[src/rtl/exc_ctrl_pkg.sv]
// Shared CP0 / exception definitions for the commit-stage exception controller.
// Optional timer behaviour in exc_ctrl is gated by the CP0_TIMER_EN macro.
package exc_ctrl_pkg;

    typedef enum logic [4:0] {
        CODE_INT = 5'd0,
        ADEL     = 5'd4,
        ADES     = 5'd5,
        SYS      = 5'd8,
        BP       = 5'd9,
        RI       = 5'd10,
        OV       = 5'd12
    } exc_code_t;

    // Source index -> ExcCode; index 0 is the highest priority request line.
    localparam logic [7:0][4:0] EXC_CODE_TBL = {ADES, ADEL, BP, SYS, OV, RI, ADEL, CODE_INT};

    localparam logic [4:0] CP0_BADVADDR = 5'd8;
    localparam logic [4:0] CP0_COUNT    = 5'd9;
    localparam logic [4:0] CP0_COMPARE  = 5'd11;
    localparam logic [4:0] CP0_STATUS   = 5'd12;
    localparam logic [4:0] CP0_CAUSE    = 5'd13;
    localparam logic [4:0] CP0_EPC      = 5'd14;

    typedef struct packed {
        logic [8:0] z31_23;
        logic       bev;
        logic [5:0] z21_16;
        logic [7:0] im;
        logic [5:0] z7_2;
        logic       exl;
        logic       ie;
    } status_t;

    typedef struct packed {
        logic        bd;
        logic        ti;
        logic [13:0] z29_16;
        logic [7:0]  ip;
        logic        z7;
        logic [4:0]  exc_code;
        logic [1:0]  z1_0;
    } cause_t;

    typedef enum logic {ST_RUN, ST_HOLD} exc_state_t;

endpackage

[src/rtl/exc_ctrl_if.sv]
// Commit-stage, CP0 access and redirect signals of the exception controller.
interface exc_ctrl_if #(parameter int N_SRC = 8);
    logic             commit_valid;
    logic [N_SRC-1:0] exc_req;
    logic [31:0]      exc_pc;
    logic [31:0]      exc_vaddr;
    logic             exc_in_ds;
    logic             eret;
    logic             cp0_we;
    logic [4:0]       cp0_waddr;
    logic [31:0]      cp0_wdata;
    logic [4:0]       cp0_raddr;
    logic [31:0]      cp0_rdata;
    logic             redirect_valid;
    logic [31:0]      redirect_pc;
    logic             redirect_ready;

    modport master (
        output commit_valid, exc_req, exc_pc, exc_vaddr, exc_in_ds, eret,
               cp0_we, cp0_waddr, cp0_wdata, cp0_raddr, redirect_ready,
        input  cp0_rdata, redirect_valid, redirect_pc
    );

    modport slave (
        input  commit_valid, exc_req, exc_pc, exc_vaddr, exc_in_ds, eret,
               cp0_we, cp0_waddr, cp0_wdata, cp0_raddr, redirect_ready,
        output cp0_rdata, redirect_valid, redirect_pc
    );
endinterface

[src/rtl/exc_ctrl_int_sync.sv]
// N_HWINT-wide, SYNC_STAGES-deep synchroniser for the asynchronous interrupt lines.
module exc_ctrl_int_sync #(
    parameter int N_HWINT     = 5,
    parameter int SYNC_STAGES = 2
) (
    input  logic               clk,
    input  logic               resetn,
    input  logic [N_HWINT-1:0] d,
    output logic [N_HWINT-1:0] q
);
    logic [SYNC_STAGES-1:0][N_HWINT-1:0] sync_q;

    always_ff @(posedge clk or negedge resetn) begin
        if (!resetn) begin
            sync_q <= '0;
        end else begin
            sync_q[0] <= d;
            for (int s = 1; s < SYNC_STAGES; s++) sync_q[s] <= sync_q[s-1];
        end
    end

    assign q = sync_q[SYNC_STAGES-1];
endmodule

[src/rtl/exc_ctrl.sv]
// Precise exception / interrupt controller at commit: owns CP0 state and a held redirect.
// Define CP0_TIMER_EN to enable the Count/Compare timer and timer_int.
module exc_ctrl
    import exc_ctrl_pkg::*;
#(
    parameter int          N_SRC       = 8,
    parameter int          N_HWINT     = 5,
    parameter int          SYNC_STAGES = 2,
    parameter logic [31:0] EXC_ENTRY   = 32'hBFC0_0380
) (
    input  logic               clk,
    input  logic               resetn,
    input  logic [N_HWINT-1:0] hw_int,
    output logic               timer_int,
    exc_ctrl_if.slave          bus
);
    exc_state_t  state, state_nxt;
    logic [7:0]  im;
    logic        exl, ie, bd, ti;
    logic [4:0]  code;
    logic [1:0]  ip_sw;
    logic [31:0] epc, badv, count, cmp, redirect_pc_q;
    logic [N_HWINT-1:0] hw_sync;
    logic [5:0]  hw_ip;
    logic [7:0]  ip;
    logic        src_any, int_pend, take, eret_go, cp0_wr;
    logic [2:0]  src_idx;
    logic [4:0]  exc_code;
    logic        unused_wdata;

    exc_ctrl_int_sync #(.N_HWINT(N_HWINT), .SYNC_STAGES(SYNC_STAGES)) u_sync (
        .clk(clk), .resetn(resetn), .d(hw_int), .q(hw_sync)
    );

    assign hw_ip    = 6'(hw_sync);
    assign ip       = {hw_ip[5] | ti, hw_ip[4:0], ip_sw};
    assign int_pend = (|(ip & im)) && ie && !exl;

    always_comb begin
        src_any = 1'b0;
        src_idx = '0;
        for (int i = N_SRC-1; i >= 0; i--) begin
            if (bus.exc_req[i]) begin
                src_any = 1'b1;
                src_idx = 3'(i);
            end
        end
    end

    // HOLD is wrong-path: no takes, erets or MTC0 until the redirect is accepted.
    assign take     = (state == ST_RUN) && bus.commit_valid && (int_pend || src_any);
    assign eret_go  = (state == ST_RUN) && bus.eret && !take;
    assign cp0_wr   = (state == ST_RUN) && bus.cp0_we && !take;
    assign exc_code = int_pend ? 5'(CODE_INT) : EXC_CODE_TBL[src_idx];

    always_ff @(posedge clk or negedge resetn) begin
        if (!resetn) state <= ST_RUN;
        else         state <= state_nxt;
    end

    always_comb begin
        state_nxt = state;
        case (state)
            ST_RUN:  if (take || eret_go)   state_nxt = ST_HOLD;
            ST_HOLD: if (bus.redirect_ready) state_nxt = ST_RUN;
            default: state_nxt = ST_RUN;
        endcase
    end

    assign bus.redirect_valid = (state == ST_HOLD);
    assign bus.redirect_pc    = redirect_pc_q;

    always_ff @(posedge clk or negedge resetn) begin
        if (!resetn) begin
            im <= '0; exl <= 1'b0; ie <= 1'b0;
            bd <= 1'b0; code <= '0; ip_sw <= '0;
            epc <= '0; badv <= '0; cmp <= '0; redirect_pc_q <= '0;
        end else begin
            if (cp0_wr) begin
                case (bus.cp0_waddr)
                    CP0_STATUS: begin
                        im  <= bus.cp0_wdata[15:8];
                        exl <= bus.cp0_wdata[1];
                        ie  <= bus.cp0_wdata[0];
                    end
                    CP0_CAUSE:   ip_sw <= bus.cp0_wdata[9:8];
                    CP0_EPC:     epc   <= bus.cp0_wdata;
                    CP0_COMPARE: cmp   <= bus.cp0_wdata;
                    default: ;
                endcase
            end
            if (take) begin
                // A nested exception keeps the original return context.
                if (!exl) begin
                    epc <= bus.exc_in_ds ? bus.exc_pc - 32'd4 : bus.exc_pc;
                    bd  <= bus.exc_in_ds;
                end
                code <= exc_code;
                exl  <= 1'b1;
                if (exc_code == ADEL || exc_code == ADES) badv <= bus.exc_vaddr;
                redirect_pc_q <= EXC_ENTRY;
            end else if (eret_go) begin
                exl           <= 1'b0;
                redirect_pc_q <= epc;
            end
        end
    end

`ifdef CP0_TIMER_EN
    logic tick;

    always_ff @(posedge clk or negedge resetn) begin
        if (!resetn) begin
            count <= '0; tick <= 1'b0; ti <= 1'b0;
        end else begin
            tick <= ~tick;
            if (cp0_wr && bus.cp0_waddr == CP0_COUNT) begin
                count <= bus.cp0_wdata;
            end else if (tick) begin
                count <= count + 32'd1;
                if (count + 32'd1 == cmp) ti <= 1'b1;
            end
            if (cp0_wr && bus.cp0_waddr == CP0_COMPARE) ti <= 1'b0;
        end
    end
`else
    always_ff @(posedge clk or negedge resetn) begin
        if (!resetn)                                     count <= '0;
        else if (cp0_wr && bus.cp0_waddr == CP0_COUNT) count <= bus.cp0_wdata;
    end
    assign ti = 1'b0;
`endif

    assign timer_int    = ti;
    assign unused_wdata = ^bus.cp0_wdata;

    always_comb begin
        status_t sr;
        cause_t  cr;
        sr = '0; sr.bev = 1'b1; sr.im = im; sr.exl = exl; sr.ie = ie;
        cr = '0; cr.bd = bd; cr.ti = ti; cr.ip = ip; cr.exc_code = code;
        bus.cp0_rdata = '0;
        case (bus.cp0_raddr)
            CP0_STATUS:   bus.cp0_rdata = sr;
            CP0_CAUSE:    bus.cp0_rdata = cr;
            CP0_EPC:      bus.cp0_rdata = epc;
            CP0_BADVADDR: bus.cp0_rdata = badv;
            CP0_COUNT:    bus.cp0_rdata = count;
            CP0_COMPARE:  bus.cp0_rdata = cmp;
            default: ;
        endcase
    end
endmodule

[src/flat_wrapper.sv]
// flat-port wrapper written by rule: the top's interface ports become plain ports
module exc_ctrl_flat import exc_ctrl_pkg::*;
#(
    parameter int          N_SRC       = 8,
    parameter int          N_HWINT     = 5,
    parameter int          SYNC_STAGES = 2,
    parameter logic [31:0] EXC_ENTRY   = 32'hBFC0_0380
)
  (clk, resetn, hw_int, timer_int, bus_commit_valid, bus_exc_req, bus_exc_pc, bus_exc_vaddr, bus_exc_in_ds, bus_eret, bus_cp0_we, bus_cp0_waddr, bus_cp0_wdata, bus_cp0_raddr, bus_redirect_ready, bus_cp0_rdata, bus_redirect_valid, bus_redirect_pc);
  exc_ctrl_if #(.N_SRC(N_SRC)) bus_i ();
  input  logic clk;
  input  logic resetn;
  input  logic [N_HWINT-1:0] hw_int;
  output logic timer_int;
  input wire logic [$bits(bus_i.commit_valid)-1:0] bus_commit_valid;
  input wire logic [$bits(bus_i.exc_req)-1:0] bus_exc_req;
  input wire logic [$bits(bus_i.exc_pc)-1:0] bus_exc_pc;
  input wire logic [$bits(bus_i.exc_vaddr)-1:0] bus_exc_vaddr;
  input wire logic [$bits(bus_i.exc_in_ds)-1:0] bus_exc_in_ds;
  input wire logic [$bits(bus_i.eret)-1:0] bus_eret;
  input wire logic [$bits(bus_i.cp0_we)-1:0] bus_cp0_we;
  input wire logic [$bits(bus_i.cp0_waddr)-1:0] bus_cp0_waddr;
  input wire logic [$bits(bus_i.cp0_wdata)-1:0] bus_cp0_wdata;
  input wire logic [$bits(bus_i.cp0_raddr)-1:0] bus_cp0_raddr;
  input wire logic [$bits(bus_i.redirect_ready)-1:0] bus_redirect_ready;
  output wire logic [$bits(bus_i.cp0_rdata)-1:0] bus_cp0_rdata;
  output wire logic [$bits(bus_i.redirect_valid)-1:0] bus_redirect_valid;
  output wire logic [$bits(bus_i.redirect_pc)-1:0] bus_redirect_pc;
  assign bus_i.commit_valid = bus_commit_valid;
  assign bus_i.exc_req = bus_exc_req;
  assign bus_i.exc_pc = bus_exc_pc;
  assign bus_i.exc_vaddr = bus_exc_vaddr;
  assign bus_i.exc_in_ds = bus_exc_in_ds;
  assign bus_i.eret = bus_eret;
  assign bus_i.cp0_we = bus_cp0_we;
  assign bus_i.cp0_waddr = bus_cp0_waddr;
  assign bus_i.cp0_wdata = bus_cp0_wdata;
  assign bus_i.cp0_raddr = bus_cp0_raddr;
  assign bus_i.redirect_ready = bus_redirect_ready;
  assign bus_cp0_rdata = bus_i.cp0_rdata;
  assign bus_redirect_valid = bus_i.redirect_valid;
  assign bus_redirect_pc = bus_i.redirect_pc;
  exc_ctrl #(.N_SRC(N_SRC), .N_HWINT(N_HWINT), .SYNC_STAGES(SYNC_STAGES), .EXC_ENTRY(EXC_ENTRY)) u_core (.clk(clk), .resetn(resetn), .hw_int(hw_int), .timer_int(timer_int), .bus(bus_i));
endmodule
[config.mk]
export PLATFORM = ihp-sg13g2
export DESIGN_NAME = exc_ctrl_flat
export DESIGN_NICKNAME = d
export VERILOG_FILES = /design/src/rtl/exc_ctrl_pkg.sv /design/src/rtl/exc_ctrl_if.sv /design/src/rtl/exc_ctrl_int_sync.sv /design/src/rtl/exc_ctrl.sv /design/src/flat_wrapper.sv
export SDC_FILE = /design/constraint.sdc
export NUM_CORES = 1
export LEC_CHECK = 0
export ABC_CLOCK_PERIOD_IN_PS = 4900
export BUFFER_PORTS_ARGS = -buffer_cell sg13g2_buf_2
export CORE_ASPECT_RATIO = 0.8
export CORE_UTILIZATION = 35
export CTS_CLUSTER_DIAMETER = 80
export DETAILED_ROUTE_END_ITERATION = 8
export PLACE_DENSITY_LB_ADDON = 0.05
export SYNTH_ARGS = -nofsm -noshare
export SYNTH_HDL_FRONTEND = slang
export SYNTH_SLANG_ARGS = --single-unit
[constraint.sdc]
create_clock -name clk -period 4.9 [get_ports clk]
set_input_delay 0.98 -clock clk [delete_from_list [all_inputs] [get_ports clk]]
set_output_delay 0.98 -clock clk [all_outputs]
set_load 0.02 [all_outputs]
[ihp-sg13g2_excerpts/config.mk]
# Excerpt of ihp-sg13g2/config.mk
# The design's config.mk overrides what is set with ?=.
export DONT_USE_CELLS += \
sg13g2_lgcp_1 \
sg13g2_sighold \
sg13g2_slgcp_1 \
sg13g2_dfrbp_2
export MIN_ROUTING_LAYER    ?= Metal2
export MAX_ROUTING_LAYER    ?= Metal5
[ihp-sg13g2_excerpts/tech.lef]
# Excerpt of ihp-sg13g2/lef/sg13g2_tech.lef
LAYER Metal2
  TYPE ROUTING ;
  DIRECTION VERTICAL ;
  PITCH 0.48 ;
  WIDTH 0.20 ;
END Metal2
LAYER Metal3
  TYPE ROUTING ;
  DIRECTION HORIZONTAL ;
  PITCH 0.42 ;
  WIDTH 0.20 ;
END Metal3
LAYER Metal4
  TYPE ROUTING ;
  DIRECTION VERTICAL ;
  PITCH 0.48 ;
  WIDTH 0.20 ;
END Metal4
LAYER Metal5
  TYPE ROUTING ;
  DIRECTION HORIZONTAL ;
  PITCH 0.42 ;
  WIDTH 0.20 ;
END Metal5
# Excerpt of ihp-sg13g2/lef/sg13g2_stdcell.lef
SITE CoreSite
  CLASS CORE ;
  SIZE 0.48 BY 3.78 ;
END CoreSite
[ihp-sg13g2_excerpts/setRC.tcl]
# Excerpt of ihp-sg13g2/setRC.tcl
# kohm/um and pF/um, for estimates until the routed wires are extracted.
set_layer_rc -layer Metal2 -resistance 2.53519E-03 -capacitance 1.69121E-04
set_layer_rc -layer Metal3 -resistance 1.54329E-03 -capacitance 1.82832E-04
set_layer_rc -layer Metal4 -resistance 6.31424E-04 -capacitance 1.66454E-04
set_layer_rc -layer Metal5 -resistance 6.84051E-04 -capacitance 8.57431E-05
set_wire_rc -signal -resistance 2.07259E-03 -capacitance 1.73072E-04
set_wire_rc -clock -resistance 2.48603E-03 -capacitance 1.44812E-04
[ihp-sg13g2_excerpts/cells.lib]
/* Parts of the Liberty data used for synthesis and timing (excerpt, values as in the source).
   Cells: for some kinds of gate, the type with the most total area after synthesis of run 1. Some
   cells of the worst setup path after layout of run 1 are included. Delay tables are given for some
   arcs of that path, cut to the rows and columns near its slews and loads. Of an arc's conditions,
   only those that set its delay on the path are kept. Everything else is left out. */
/* ihp-sg13g2/lib/sg13g2_stdcell_typ_1p20V_25C.lib */
library (sg13g2_stdcell_typ_1p20V_25C) {
  delay_model : table_lookup;
  capacitive_load_unit (1,pf);
  leakage_power_unit : "1pW";
  time_unit : "1ns";
  voltage_unit : "1V";
  input_threshold_pct_fall : 50;
  input_threshold_pct_rise : 50;
  nom_temperature : 25;
  nom_voltage : 1.2;
  output_threshold_pct_fall : 50;
  output_threshold_pct_rise : 50;
  slew_lower_threshold_pct_fall : 20;
  slew_lower_threshold_pct_rise : 20;
  slew_upper_threshold_pct_fall : 80;
  slew_upper_threshold_pct_rise : 80;
  operating_conditions (sg13g2_stdcell_typ_1p20V_25C) {
    process : 1;
    temperature : 25;
    voltage : 1.2;
  }
  lu_table_template (TIMING_DELAY_7x7ds1) {
    variable_1 : input_net_transition;
    variable_2 : total_output_net_capacitance;
  }
  cell (sg13g2_a22oi_1) {
    area : 10.8486;
    cell_leakage_power : 138.865;
    pin (Y) {
      direction : "output";
      function : "!((A1*A2)+(B1*B2))";
      max_capacitance : 0.3;
      timing () {
        related_pin : "B1";
        timing_sense : negative_unate;
        timing_type : combinational;
        when : "(A1 * !A2)";
        cell_fall (TIMING_DELAY_7x7ds1) {
          index_1 ("0.174, 0.3294");
          index_2 ("0.001, 0.0234");
          values ( \
            "0.0807496, 0.201356", \
            "0.101953, 0.253105" \
          );
        }
      }
    }
    pin (A1) {
      direction : "input";
      capacitance : 0.00310361;
    }
    pin (A2) {
      direction : "input";
      capacitance : 0.00309569;
    }
    pin (B1) {
      direction : "input";
      capacitance : 0.00303787;
    }
    pin (B2) {
      direction : "input";
      capacitance : 0.00301539;
    }
  }
  cell (sg13g2_buf_1) {
    area : 7.2576;
    pin (X) {
      direction : "output";
      function : "A";
      max_capacitance : 0.3;
      timing () {
        related_pin : "A";
        timing_sense : positive_unate;
        timing_type : combinational;
        cell_rise (TIMING_DELAY_7x7ds1) {
          index_1 ("0.6408, 1.263");
          index_2 ("0.039, 0.0648, 0.108");
          values ( \
            "0.292117, 0.363637, 0.483223", \
            "0.358203, 0.429152, 0.5489" \
          );
        }
      }
    }
    pin (A) {
      direction : "input";
      capacitance : 0.00226339;
    }
  }
  cell (sg13g2_buf_2) {
    area : 9.072;
    pin (X) {
      direction : "output";
      function : "A";
      max_capacitance : 0.6;
      timing () {
        related_pin : "A";
        timing_sense : positive_unate;
        timing_type : combinational;
        cell_rise (TIMING_DELAY_7x7ds1) {
          index_1 ("0.0186, 0.0966");
          index_2 ("0.001, 0.0468");
          values ( \
            "0.0560683, 0.126202", \
            "0.0935084, 0.164723" \
          );
        }
        cell_fall (TIMING_DELAY_7x7ds1) {
          index_1 ("0.0186, 0.0966");
          index_2 ("0.001, 0.0468");
          values ( \
            "0.0610477, 0.122568", \
            "0.0973287, 0.160149" \
          );
        }
      }
    }
    pin (A) {
      direction : "input";
      capacitance : 0.00261926;
    }
  }
  cell (sg13g2_dfrbpq_1) {
    area : 48.9888;
    cell_leakage_power : 510.516;
    pin (Q) {
      direction : "output";
      function : "IQ";
      max_capacitance : 0.3;
    }
    pin (CLK) {
      direction : "input";
      capacitance : 0.00276968;
    }
    pin (D) {
      direction : "input";
      capacitance : 0.00141962;
    }
    pin (RESET_B) {
      direction : "input";
      capacitance : 0.00508666;
    }
    ff (IQ,IQN) {
      clear : "RESET_B'";
      clocked_on : "CLK";
      next_state : "D";
    }
  }
  cell (sg13g2_mux2_1) {
    area : 18.144;
    cell_leakage_power : 246.339;
    pin (X) {
      direction : "output";
      function : "(!S*A0)+(S*A1)";
      max_capacitance : 0.3;
    }
    pin (A0) {
      direction : "input";
      capacitance : 0.00278055;
    }
    pin (A1) {
      direction : "input";
      capacitance : 0.00288461;
    }
    pin (S) {
      direction : "input";
      capacitance : 0.00505031;
    }
  }
  cell (sg13g2_nand2b_1) {
    area : 9.072;
    pin (Y) {
      direction : "output";
      function : "!(!A_N*B)";
      max_capacitance : 0.3;
      timing () {
        related_pin : "A_N";
        timing_sense : positive_unate;
        timing_type : combinational;
        cell_fall (TIMING_DELAY_7x7ds1) {
          index_1 ("0.0186, 0.0966");
          index_2 ("0.001, 0.0234");
          values ( \
            "0.0626503, 0.158686", \
            "0.0948581, 0.191487" \
          );
        }
      }
    }
    pin (A_N) {
      direction : "input";
      capacitance : 0.00224218;
    }
    pin (B) {
      direction : "input";
      capacitance : 0.00302537;
    }
  }
  cell (sg13g2_nand3_1) {
    area : 9.072;
    pin (Y) {
      direction : "output";
      function : "!(A*B*C)";
      max_capacitance : 0.3;
      timing () {
        related_pin : "B";
        timing_sense : negative_unate;
        timing_type : combinational;
        cell_rise (TIMING_DELAY_7x7ds1) {
          index_1 ("0.0186, 0.0966, 0.174");
          index_2 ("0.001, 0.0234");
          values ( \
            "0.0295372, 0.0930953", \
            "0.057047, 0.136423", \
            "0.0721303, 0.171405" \
          );
        }
      }
    }
    pin (A) {
      direction : "input";
      capacitance : 0.00287977;
    }
    pin (B) {
      direction : "input";
      capacitance : 0.00300949;
    }
    pin (C) {
      direction : "input";
      capacitance : 0.00297917;
    }
  }
  cell (sg13g2_nor3_1) {
    area : 9.072;
    pin (Y) {
      direction : "output";
      function : "!(A+B+C)";
      max_capacitance : 0.3;
      timing () {
        related_pin : "B";
        timing_sense : negative_unate;
        timing_type : combinational;
        cell_rise (TIMING_DELAY_7x7ds1) {
          index_1 ("0.0186, 0.0966");
          index_2 ("0.039, 0.0648, 0.108");
          values ( \
            "0.406929, 0.632144, 1.00944", \
            "0.436026, 0.66196, 1.03993" \
          );
        }
      }
    }
    pin (A) {
      direction : "input";
      capacitance : 0.00301098;
    }
    pin (B) {
      direction : "input";
      capacitance : 0.00302226;
    }
    pin (C) {
      direction : "input";
      capacitance : 0.00289876;
    }
  }
}
; ---- Use of the excerpt's cells after synthesis of run 1
[synth_cell_usage]
columns = cell_type, n, total_area_um2
row1 = dfrbpq_1, 188, 9209.9
row2 = mux2_1, 124, 2249.9
row3 = a22oi_1, 76, 824.5
row4 = nand3_1, 43, 390.1
row5 = buf_1, 36, 261.3
row6 = buf_2, 21, 190.5
row7 = nand2b_1, 15, 136.1
row8 = nor3_1, 12, 108.9
row9 = other types (27), 346, 3405.6
row10 = all cells, 861, 16776.7

; ---- Slew, load and delay along the final worst setup path of run 1
; Extracted parasitics: loads include the wires, and delays are computed at the effective capacitance, not at the whole load.
[layout_launch]
kind = input to output
port_arrival_ns = 0.9800
[layout_path_arcs]
columns = cell_type, pins, edges, input_wire_delay_ns, input_slew_ns, output_load_pF, cell_delay_ns, t_out_ns
row1 = buf_2, A to X, fall to fall, 0.0000, 0.0001, 0.0136, 0.0691, 1.0491
row2 = nand2b_1, A_N to Y, fall to fall, 0.0002, 0.0323, 0.0127, 0.1183, 1.1677
row3 = nor3_1, B to Y, fall to rise, 0.0001, 0.0851, 0.0569, 0.5873, 1.7550
row4 = buf_1, A to X, rise to rise, 0.0018, 0.7218, 0.0686, 0.3815, 2.1383
row5 = a22oi_1, B1 to Y, rise to fall, 0.0006, 0.2846, 0.0049, 0.1204, 2.2594
row6 = nand3_1, B to Y, fall to rise, 0.0000, 0.0885, 0.0137, 0.0982, 2.3576
row7 = buf_2, A to X, rise to rise, 0.0003, 0.0930, 0.0239, 0.1272, 2.4851
[layout_capture]
t_arrival_ns = 2.4854
required_ns = 3.9200
path_slack_ns = 1.4346

==> flow_summary.json, run 1 <==
{
  "path_delay_family": "simple AND/OR/NAND/NOR gates",
  "reg2reg_to": "u_core.epc[18]",
  "end_kind": "primary output",
  "multi_input_area_sq_um": 6740,
  "fp-row-count": 51,
  "clock-sinks": 188,
  "p_per_area_nw_per_um2": 257,
  "synthCells": 861,
  "start_util_pct": 35.6,
  "cp.depth": 7,
  "wire_per_inst_microns": 39.7,
  "drive_gt1_share_pct": 22.4,
  "die_h_microns": 231,
  "slew_headroom_pct": 70.3,
  "yosysTopAreaCell": "dfrbpq_1",
  "status": "finished with violations",
  "p_sw_share_pct": 21.3,
  "crit_arrival_ps": 2490,
  "io_pins": 192,
  "comb_power_share_pct": 14.5,
  "cp_data_required_time_ps": 3920,
  "syn_area_per_cell_sq_um": 19.5,
  "yosysSeqAreaShare_pct": 54.9,
  "worst_path_largest_cell_delay_ps": 590,
  "dp.final_hpwl_mm": 35.5,
  "regArea_sq_um": 9210,
  "place_congestion": 0.527,
  "synth_seq_cells": 188,
  "ctsHtreeMaxLevel": 5,
  "die_x_microns": 280,
  "finalInstanceArea_sq_um": 20100,
  "reg2regPathDepth": 8,
  "yosys.area.top_type_share_pct": 54.9,
  "fin_crit_sh_pct": 70.7,
  "clock-skew-final_ps": 6.92,
  "ir_drop_v": 0.00462,
  "synth_area_sq_um": 16800,
  "cp_slowest_cell": "nor3_1",
  "first_iter_violations": 354,
  "path_common_cell": "buf_2",
  "globalRouteTotalUtil_pct": 9.05,
  "whs_path_depth": 0,
  "die_area_sq_um": 64600,
  "fanout_violations": 1,
  "crit_type": "input port to primary output",
  "hold_path_end": "u_core.u_sync.q[2]",
  "grt_setup_unrepaired": "false",
  "fin_crit_ps": 3470,
  "critPathBufInv": 3,
  "power_switching_mw": 1.10,
  "yosysWarnings": 1,
  "tns_ps": 0,
  "crit_path_cell_trace": "buf_2 > nand2b_1 > nor3_1 > buf_1 > a22oi_1 > nand3_1 > buf_2",
  "postCtsSetupBuffers": 0,
  "grt_pass1_wl_mm": 65.4,
  "coreArea_sq_um": 47100,
  "post_cts_resized": 0,
  "grt_pass1_vias": 8206,
  "worstMarginPinSlew_ps": 744,
  "syn_nets": 987,
  "overflow": 0,
  "nNetsFinal": 1260,
  "clk_latency_ps": 380,
  "synthFlopType": "dfrbpq_1",
  "cts_hold_buf": 0,
  "timing.rr.start": "u_core.im[3]",
  "clkPwrFrac_pct": 28.5,
  "tapCellCount": 0,
  "yosys-top-cells-area": "dfrbpq_1, mux2_1, a22oi_1",
  "power_frac_seq_pct": 57.0,
  "routed_wirelength_mm": 45.0,
  "clockBufferDepth": 3,
  "start_kind": "input port",
  "cts_tree": "done",
  "portBuffers": 190,
  "grt_max_degree": 17,
  "p_leak_nw": 1810,
  "antenna_found_initial": 0,
  "hold_viol": 0,
  "area_growth_pct": 19.9,
  "viasPerCell": 6.48,
  "clk_pin_slew_worst_paths_ps": 30,
  "dr.pass1.iters": 4,
  "vias": 7360,
  "hp-class": "register to register",
  "min_from": "u_core.u_sync.sync_q[2]",
  "diodes": 0,
  "route.detailed.drc": 0,
  "cts_root_buf": "buf_8",
  "crit_fanout": 8,
  "setup_viol": 0,
  "dpl-instance-area_sq_um": 18600,
  "drv_cap": 0,
  "intPower_mw": 4.07,
  "fillers": 2853,
  "netlist-cell-type-count": 35,
  "drv_slew": 0,
  "numCtsBuffers": 49,
  "violations": "fanout limit",
  "antenna_left": 0,
  "r2r_slack_ps": 2410,
  "fmax_ghz": 0.289
}
==> worst reg2reg max path: cells and delay by family, from the launching register on <==
kind,cells,stage delay [ps]
flops,1,190
simple gates,1,430
buf+inv,3,800
mux,1,220
compound gates,3,730
==> per-layer routing <==
| layer | global-route usage (%) | up-vias | wire length [microns] |
|---|---|---|---|
| Metal1 | - | 3785 | - |
| Metal3 | 16.8 | 55 | 22700 |
| Metal5 | 0 | - | 0 |
| Metal4 | 0 | 0 | 286 |
| Metal2 | 19.5 | 3520 | 22000 |
==> layout by cell type (no fill, tap or decap), types with 11 or more instances in the layout <==
master and n:
a221oi_1 20, dfrbpq_1 188, buf_16 16, nand3_1 43, a21oi_1 25, o21ai_1 25, a22oi_1 76, nand2_1 107
nor2b_1 11, buf_8 34, nand3b_1 15, nor2_1 11, buf_1 94, a21o_1 18, nor4_1 16, nand2b_1 15
buf_2 194, xor2_1 12, nor3_1 12, inv_1 34, mux2_1 124
==> sequential cells by signal, summed over array words and instances, names as in the netlist <==
signal / count
u_core.badv: 32
u_core.bd: 1
u_core.bus.redirect_pc: 32
u_core.bus.redirect_valid: 1
u_core.cmp: 32
u_core.code: 4
u_core.count: 32
u_core.epc: 32
u_core.exl: 1
u_core.ie: 1
u_core.im: 8
u_core.ip_sw: 2
u_core.u_sync.q: 5
u_core.u_sync.sync_q: 5
==> cells in the mapped netlist (3+ instances only) <==
cell type	instances
a22oi_1	76
a21o_1	18
and2_1	4
buf_2	21
dfrbpq_1	188
inv_1	30
nor2b_1	11
buf_1	36
nand3b_1	15
or2_1	6
nor4_1	16
xor2_1	12
nor3_1	12
nor2_1	11
a221oi_1	20
o21ai_1	25
nand2b_1	15
nand3_1	43
nand2_2	3
nand4_1	3
nand2_1	107
and3_1	4
mux2_1	124
a21oi_1	25
or4_1	6
xnor2_1	9
buf_4	8
==> area by class of cell <==
cell class	instances	share of cell area (%)
multi-input cells	574	33.5
inverters	30	0.811
tie cells	1	0.0361
repair buffers	290	12.3
flip-flops and latches	188	45.8
clock buffers	49	7.47
clock inverters	4	0.108
==> cells by family (layout without fill, tap and decap cells) <==
family	count (synthesis)	after routing	synth area share, %
mux	124	124	13.4
xor+xnor	21	21	1.82
compound gates	166	166	10.9
other cells	1	1	0.0433
buf+inv	98	373	4.91
simple gates	263	263	14.0
flops	188	188	54.9
==> power groups by stage <==
stage	sequential, mW	clock, mW	combinational, mW
finish	2.95	1.47	0.752
CTS	2.96	1.49	0.763
global placement	2.98	0	0.755
floorplan	2.94	0	0.420
detailed placement	2.97	0	0.757
global route	3.00	1.55	0.833
==> metrics by stage <==
| step | utilization (%) | power, mW | cells | hold slack (ps) | setup WS (ps) |
|---|---|---|---|---|---|
| global placement | 39.5 | 3.74 | 1083 | 185 | 1490 |
| finish | 42.7 | 5.17 | 1136 | 191 | 1430 |
| global route | 42.7 | 5.38 | 1136 | 198 | 1300 |
| CTS | 42.7 | 5.21 | 1136 | 192 | 1430 |
| floorplan | - | 3.36 | 861 | 184 | 2190 |
| detailed placement | 39.5 | 3.73 | 1083 | 184 | 1420 |
==> worst max path at each step <==
stage,from,to,slack (ps)
final,bus_cp0_raddr[4],bus_cp0_rdata[0],1430
after global routing,bus_cp0_raddr[4],bus_cp0_rdata[1],1300
after CTS,bus_cp0_raddr[4],bus_cp0_rdata[7],1430
after detailed placement,bus_cp0_raddr[4],bus_cp0_rdata[0],1420
after global placement,bus_cp0_raddr[1],bus_cp0_rdata[7],1490
after floorplan,bus_cp0_raddr[1],bus_cp0_rdata[0],2190
Note: power is estimated with default switching activity, not from simulation.
==> run 2, diff against run 1 <==
ABC_CLOCK_PERIOD_IN_PS = 2900   (was 4900)
clock period = 2.9 ns   (was 4.9 ns; I/O delays follow)
==> run 2 against run 1 <==
Effect of this change:
- core utilization up 0.32 points
- global-route usage grew 0.13 points
- clock skew decreased by 0.88 ps
- clock-buffer cell count did not move
- non-clock buffer count rose by 13
- hold slack gained 0.68 ps
- flip-flop and latch count unchanged
- final cell count up 1.1%
- highest routed layer unchanged
- combinational power rose by 70%
- via count is 0.42% higher
- register-to-register slack worse by 1700 ps
- the run still ends with fanout limit unresolved
==> flow_summary.json, run 2 (same netlist as run 1, synthesis figures left out) <==
{
  "p_sw_share_pct": 21.4,
  "coreArea_sq_um": 47100,
  "place_congestion": 0.526,
  "fmax_ghz": 0.420,
  "numCtsBuffers": 49,
  "ctsHtreeMaxLevel": 5,
  "path_delay_family": "buffers and inverters",
  "busiest_layer": "Metal2",
  "finalWorstSetupSlack_ps": 519,
  "final_cell_mix": "buf_2, dfrbpq_1, mux2_1",
  "drv_cap": 0,
  "crit_fanout": 8,
  "clock-sinks": 188,
  "clk_pin_slew_worst_paths_ps": 30,
  "post_cts_resized": 0,
  "nNetsFinal": 1273,
  "p_per_area_nw_per_um2": 432,
  "vias": 7391,
  "dp.final_hpwl_mm": 35.9,
  "tns_ps": 0,
  "clk_latency_ps": 370,
  "layout.cells.non_filler": 1149,
  "critPathBufInv": 4,
  "cts_hold_buf": 0,
  "metal3_usage_pct": 17.2,
  "overflow": 0,
  "antenna_left": 0,
  "die_h_microns": 231,
  "first_iter_violations": 305,
  "grt_pass1_wl_mm": 66.2,
  "route.detailed.drc": 0,
  "hold_viol": 0,
  "drive_gt1_share_pct": 23.2,
  "grt_util_metal4_pct": 0,
  "p_leak_nw": 1800,
  "crit_type": "input port to primary output",
  "cp_slowest_cell": "buf_1",
  "die_x_microns": 280,
  "start_kind": "input port",
  "start_util_pct": 35.6,
  "end_kind": "primary output",
  "crit_arrival_ps": 1800,
  "ir_drop_v": 0.00618,
  "tapCellCount": 0,
  "drv_slew": 0,
  "clock-skew-final_ps": 6.05,
  "diodes": 0,
  "final_common_cell": "buf_2",
  "comb_power_share_pct": 14.7,
  "status": "finished with violations",
  "portBuffers": 190,
  "dp.cells": 1096,
  "hp-class": "register to register",
  "globalRouteTotalUtil_pct": 9.18,
  "postCtsSetupBuffers": 0,
  "cts_tree": "done",
  "io_pins": 192,
  "viasPerCell": 6.43,
  "die_area_sq_um": 64600,
  "slew_headroom_pct": 73.9,
  "cp_data_required_time_ps": 2320,
  "grt_setup_unrepaired": "false",
  "setup_viol": 0,
  "power_switching_mw": 1.88,
  "dr.pass1.iters": 4,
  "dp_slack_ps": 505,
  "power_frac_seq_pct": 57.0,
  "grt_pass1_vias": 8354,
  "antenna_found_initial": 0,
  "fanout_violations": 1,
  "fin_crit_ps": 2380,
  "fin_crit_sh_pct": 82.1,
  "worst_path_largest_cell_delay_ps": 280,
  "clockBufferDepth": 3,
  "clkPwrFrac_pct": 28.3,
  "crit_path_cell_trace": "buf_2 > nand2b_1 > nor4_1 > buf_1 > buf_1 > a22oi_1 > nand3_1 > buf_2",
  "routed_wirelength_mm": 45.4,
  "fp-row-count": 51,
  "p_total_mw": 8.76,
  "wire_per_inst_microns": 39.5,
  "cts_root_buf": "buf_8",
  "violations": "fanout limit",
  "intPower_mw": 6.88,
  "grt_max_degree": 17,
  "area_growth_pct": 20.8,
  "use_metal2_pct": 19.6,
  "worstMarginPinSlew_ps": 654
}
[run 2: changes by cell type in the layout (fill, tap and decap cells not counted), sizes merged]
cell / delta
buf: +13
[run 2: path summary, 6_finish.rpt]
kind	to	from	slack (ps)	depth (start not counted)
max	bus_cp0_rdata[12]	bus_cp0_raddr[1]	520	8
min	u_core.u_sync.q[1]	u_core.u_sync.sync_q[1]	190	0
max reg2reg	u_core.epc[16]	u_core.im[3]	690	6
min reg2reg	u_core.u_sync.q[1]	u_core.u_sync.sync_q[1]	190	0
max in group asynchronous	u_core.code[3]	resetn	1600	4
min in group asynchronous	u_core.badv[10]	resetn	610	2
[run 2: layout make-up]
cell class	instances	area (sq um)
inverters	30	163
flip-flops and latches	188	9210
fillers	2861	26800
clock buffers	49	1500
tie cells	1	7.26
multi-input cells	574	6740
clock inverters	4	21.8
repair buffers	303	2630
[run 2: worst reg2reg max path, stage delays in order (launching register included)]
cell	delay, ps
dfrbpq_1	190
a22oi_1	130
nand4_1	470
a221oi_1	590
buf_1	320
nor2b_2	180
a221oi_1	190
[run 2: per-layer routing]
layer / up-vias / wire, microns
Metal3: 82 / 23300
Metal4: 0 / 732
Metal5: - / 0
Metal2: 3501 / 21400
Metal1: 3808 / -
[run 2: stage by stage]
stage | instance area, sq um | hold WS (ps) | utilization, %
floorplan | 16800 | 184 | -
global placement | 18700 | 185 | 39.8
detailed placement | 18700 | 184 | 39.8
CTS | 20300 | 193 | 43.0
global route | 20300 | 196 | 43.0
finish | 20300 | 192 | 43.0
[run 2: power by group through the flow]
stage	Clock, mW	Sequential [mW]	Combinational, mW
floorplan	0	4.96	0.710
global placement	0	5.05	1.28
detailed placement	0	5.04	1.29
CTS	2.52	5.02	1.29
global route	2.63	5.08	1.41
finish	2.48	5.00	1.28
==> run 3, diff against run 2 <==
ABC_CLOCK_PERIOD_IN_PS = 2400   (was 2900)
clock period = 2.4 ns   (was 2.9 ns; I/O delays follow)
==> run 3 against run 2 <==
Effect of this change:
- the flow still finishes with violations (fanout limit)
- sequential power grew 21%
- core utilization grew 0.29 points
- via count grew 1.2%
- register-to-register slack lost 50 ps
- routed wire length grew 0.35%
- critical path depth is the same
- flip-flop and latch count is the same
- clock skew grew 0.53 ps
- total power grew 21%
- design area grew 0.68%
- critical path type unchanged
- largest power group unchanged
- highest routed layer unchanged
==> flow_summary.json, run 3 (same netlist as run 1, synthesis figures left out) <==
{
  "status": "finished with violations",
  "violations": "fanout limit",
  "cts_tree": "done",
  "dpl-instance-area_sq_um": 18900,
  "area_growth_pct": 21.6,
  "grt_pass1_wl_mm": 66.5,
  "p_leak_nw": 1790,
  "wire_per_inst_microns": 39.1,
  "route.detailed.drc": 0,
  "clock-sinks": 188,
  "portBuffers": 190,
  "drive_gt1_share_pct": 23.4,
  "worstMarginPinSlew_ps": 540,
  "start_kind": "input port",
  "tns_ps": 0,
  "vias": 7481,
  "r2r_slack_ps": 640,
  "die_area_sq_um": 64600,
  "dr.pass1.iters": 4,
  "viasPerCell": 6.42,
  "overflow": 0,
  "fmax_ghz": 0.483,
  "grt_setup_unrepaired": "false",
  "cp_data_required_time_ps": 1920,
  "routed_wirelength_mm": 45.6,
  "clk_pin_slew_worst_paths_ps": 30,
  "p_per_area_nw_per_um2": 519,
  "post_cts_resized": 0,
  "finalWorstSetupSlack_ps": 328,
  "die_x_microns": 280,
  "fin_crit_ps": 2070,
  "crit_type": "input port to primary output",
  "drv_slew": 0,
  "cp_slowest_cell": "buf_1",
  "slew_headroom_pct": 78.5,
  "crit_fanout": 8,
  "first_iter_violations": 372,
  "ctsHtreeMaxLevel": 5,
  "clockBufferDepth": 3,
  "clock-skew-final_ps": 6.58,
  "tapCellCount": 0,
  "worst_path_largest_cell_delay_ps": 270,
  "die_h_microns": 231,
  "antenna_found_initial": 0,
  "hold_viol": 0,
  "grt_max_degree": 17,
  "grt_pass1_vias": 8454,
  "numCtsBuffers": 49,
  "final_common_cell": "buf_2",
  "finalInstanceArea_sq_um": 20400,
  "nNetsFinal": 1289,
  "clk_latency_ps": 380,
  "drv_cap": 0,
  "cts_hold_buf": 0,
  "ir_drop_v": 0.00547,
  "antenna_left": 0,
  "fp-row-count": 51,
  "dp_slack_ps": 366,
  "dp.final_hpwl_mm": 36.2,
  "fin_crit_sh_pct": 86.3,
  "place_congestion": 0.520,
  "diodes": 0,
  "globalRouteTotalUtil_pct": 9.20,
  "end_kind": "primary output",
  "start_util_pct": 35.6,
  "cts_root_buf": "buf_8",
  "crit_arrival_ps": 1590,
  "coreArea_sq_um": 47100,
  "hold_slack_ps": 190,
  "crit_path_cell_trace": "buf_2 > nand2b_1 > nor3_1 > buf_1 > buf_1 > a22oi_1 > nand3_1 > buf_2",
  "final_cell_mix": "buf_2, dfrbpq_1, mux2_1",
  "io_pins": 192,
  "fanout_violations": 1,
  "setup_viol": 0,
  "hp-class": "input port to register",
  "postCtsSetupBuffers": 0
}
## run 3: path summary, 6_finish.rpt
path,startpoint,endpoint,depth (start not counted)
setup / recovery,bus_cp0_raddr[1],bus_cp0_rdata[12],8
hold / removal,hw_int[3],u_core.u_sync.sync_q[3],1
setup reg to reg,u_core.bus.redirect_valid,u_core.epc[3],8
hold reg to reg,u_core.u_sync.sync_q[0],u_core.u_sync.q[0],0
max in group asynchronous,resetn,u_core.bus.redirect_pc[28],4
min in group asynchronous,resetn,u_core.u_sync.q[0],1
## run 3: final cells by class
class,count,area (sq um)
Inverter,30,163
Timing Repair Buffer,319,2770
Multi-Input combinational cell,574,6740
Sequential cell,188,9210
Fill cell,2867,26700
Tie cell,1,7.26
Clock buffer,49,1500
Clock inverter,4,21.8
## run 3: report_power, final
| part | switching (mW) | internal, mW |
|---|---|---|
| Clock | 1.02 | 1.98 |
| Sequential | 0.454 | 5.58 |
| Combinational | 0.796 | 0.764 |
## run 3: routing by layer
metal	vias up	global-route usage [%]	wire [microns]
Metal5	-	0	0
Metal3	80	17.2	23200
Metal2	3552	19.7	21900
Metal1	3849	-	-
Metal4	0	0.0261	438
## run 3: metrics by stage
step                utilization (%)  total power, mW  instances
floorplan                         -             6.85        861
global placement               40.1             7.66       1112
detailed placement             40.1             7.64       1112
CTS                            43.3             10.7       1165
global route                   43.3             11.0       1165
finish                         43.3             10.6       1165
## run 3: worst max-delay path, delay by kind of cell
kind / cells / cell delay, ps
compound gates: 1 / 130
simple gates: 3 / 350
buf+inv: 4 / 620
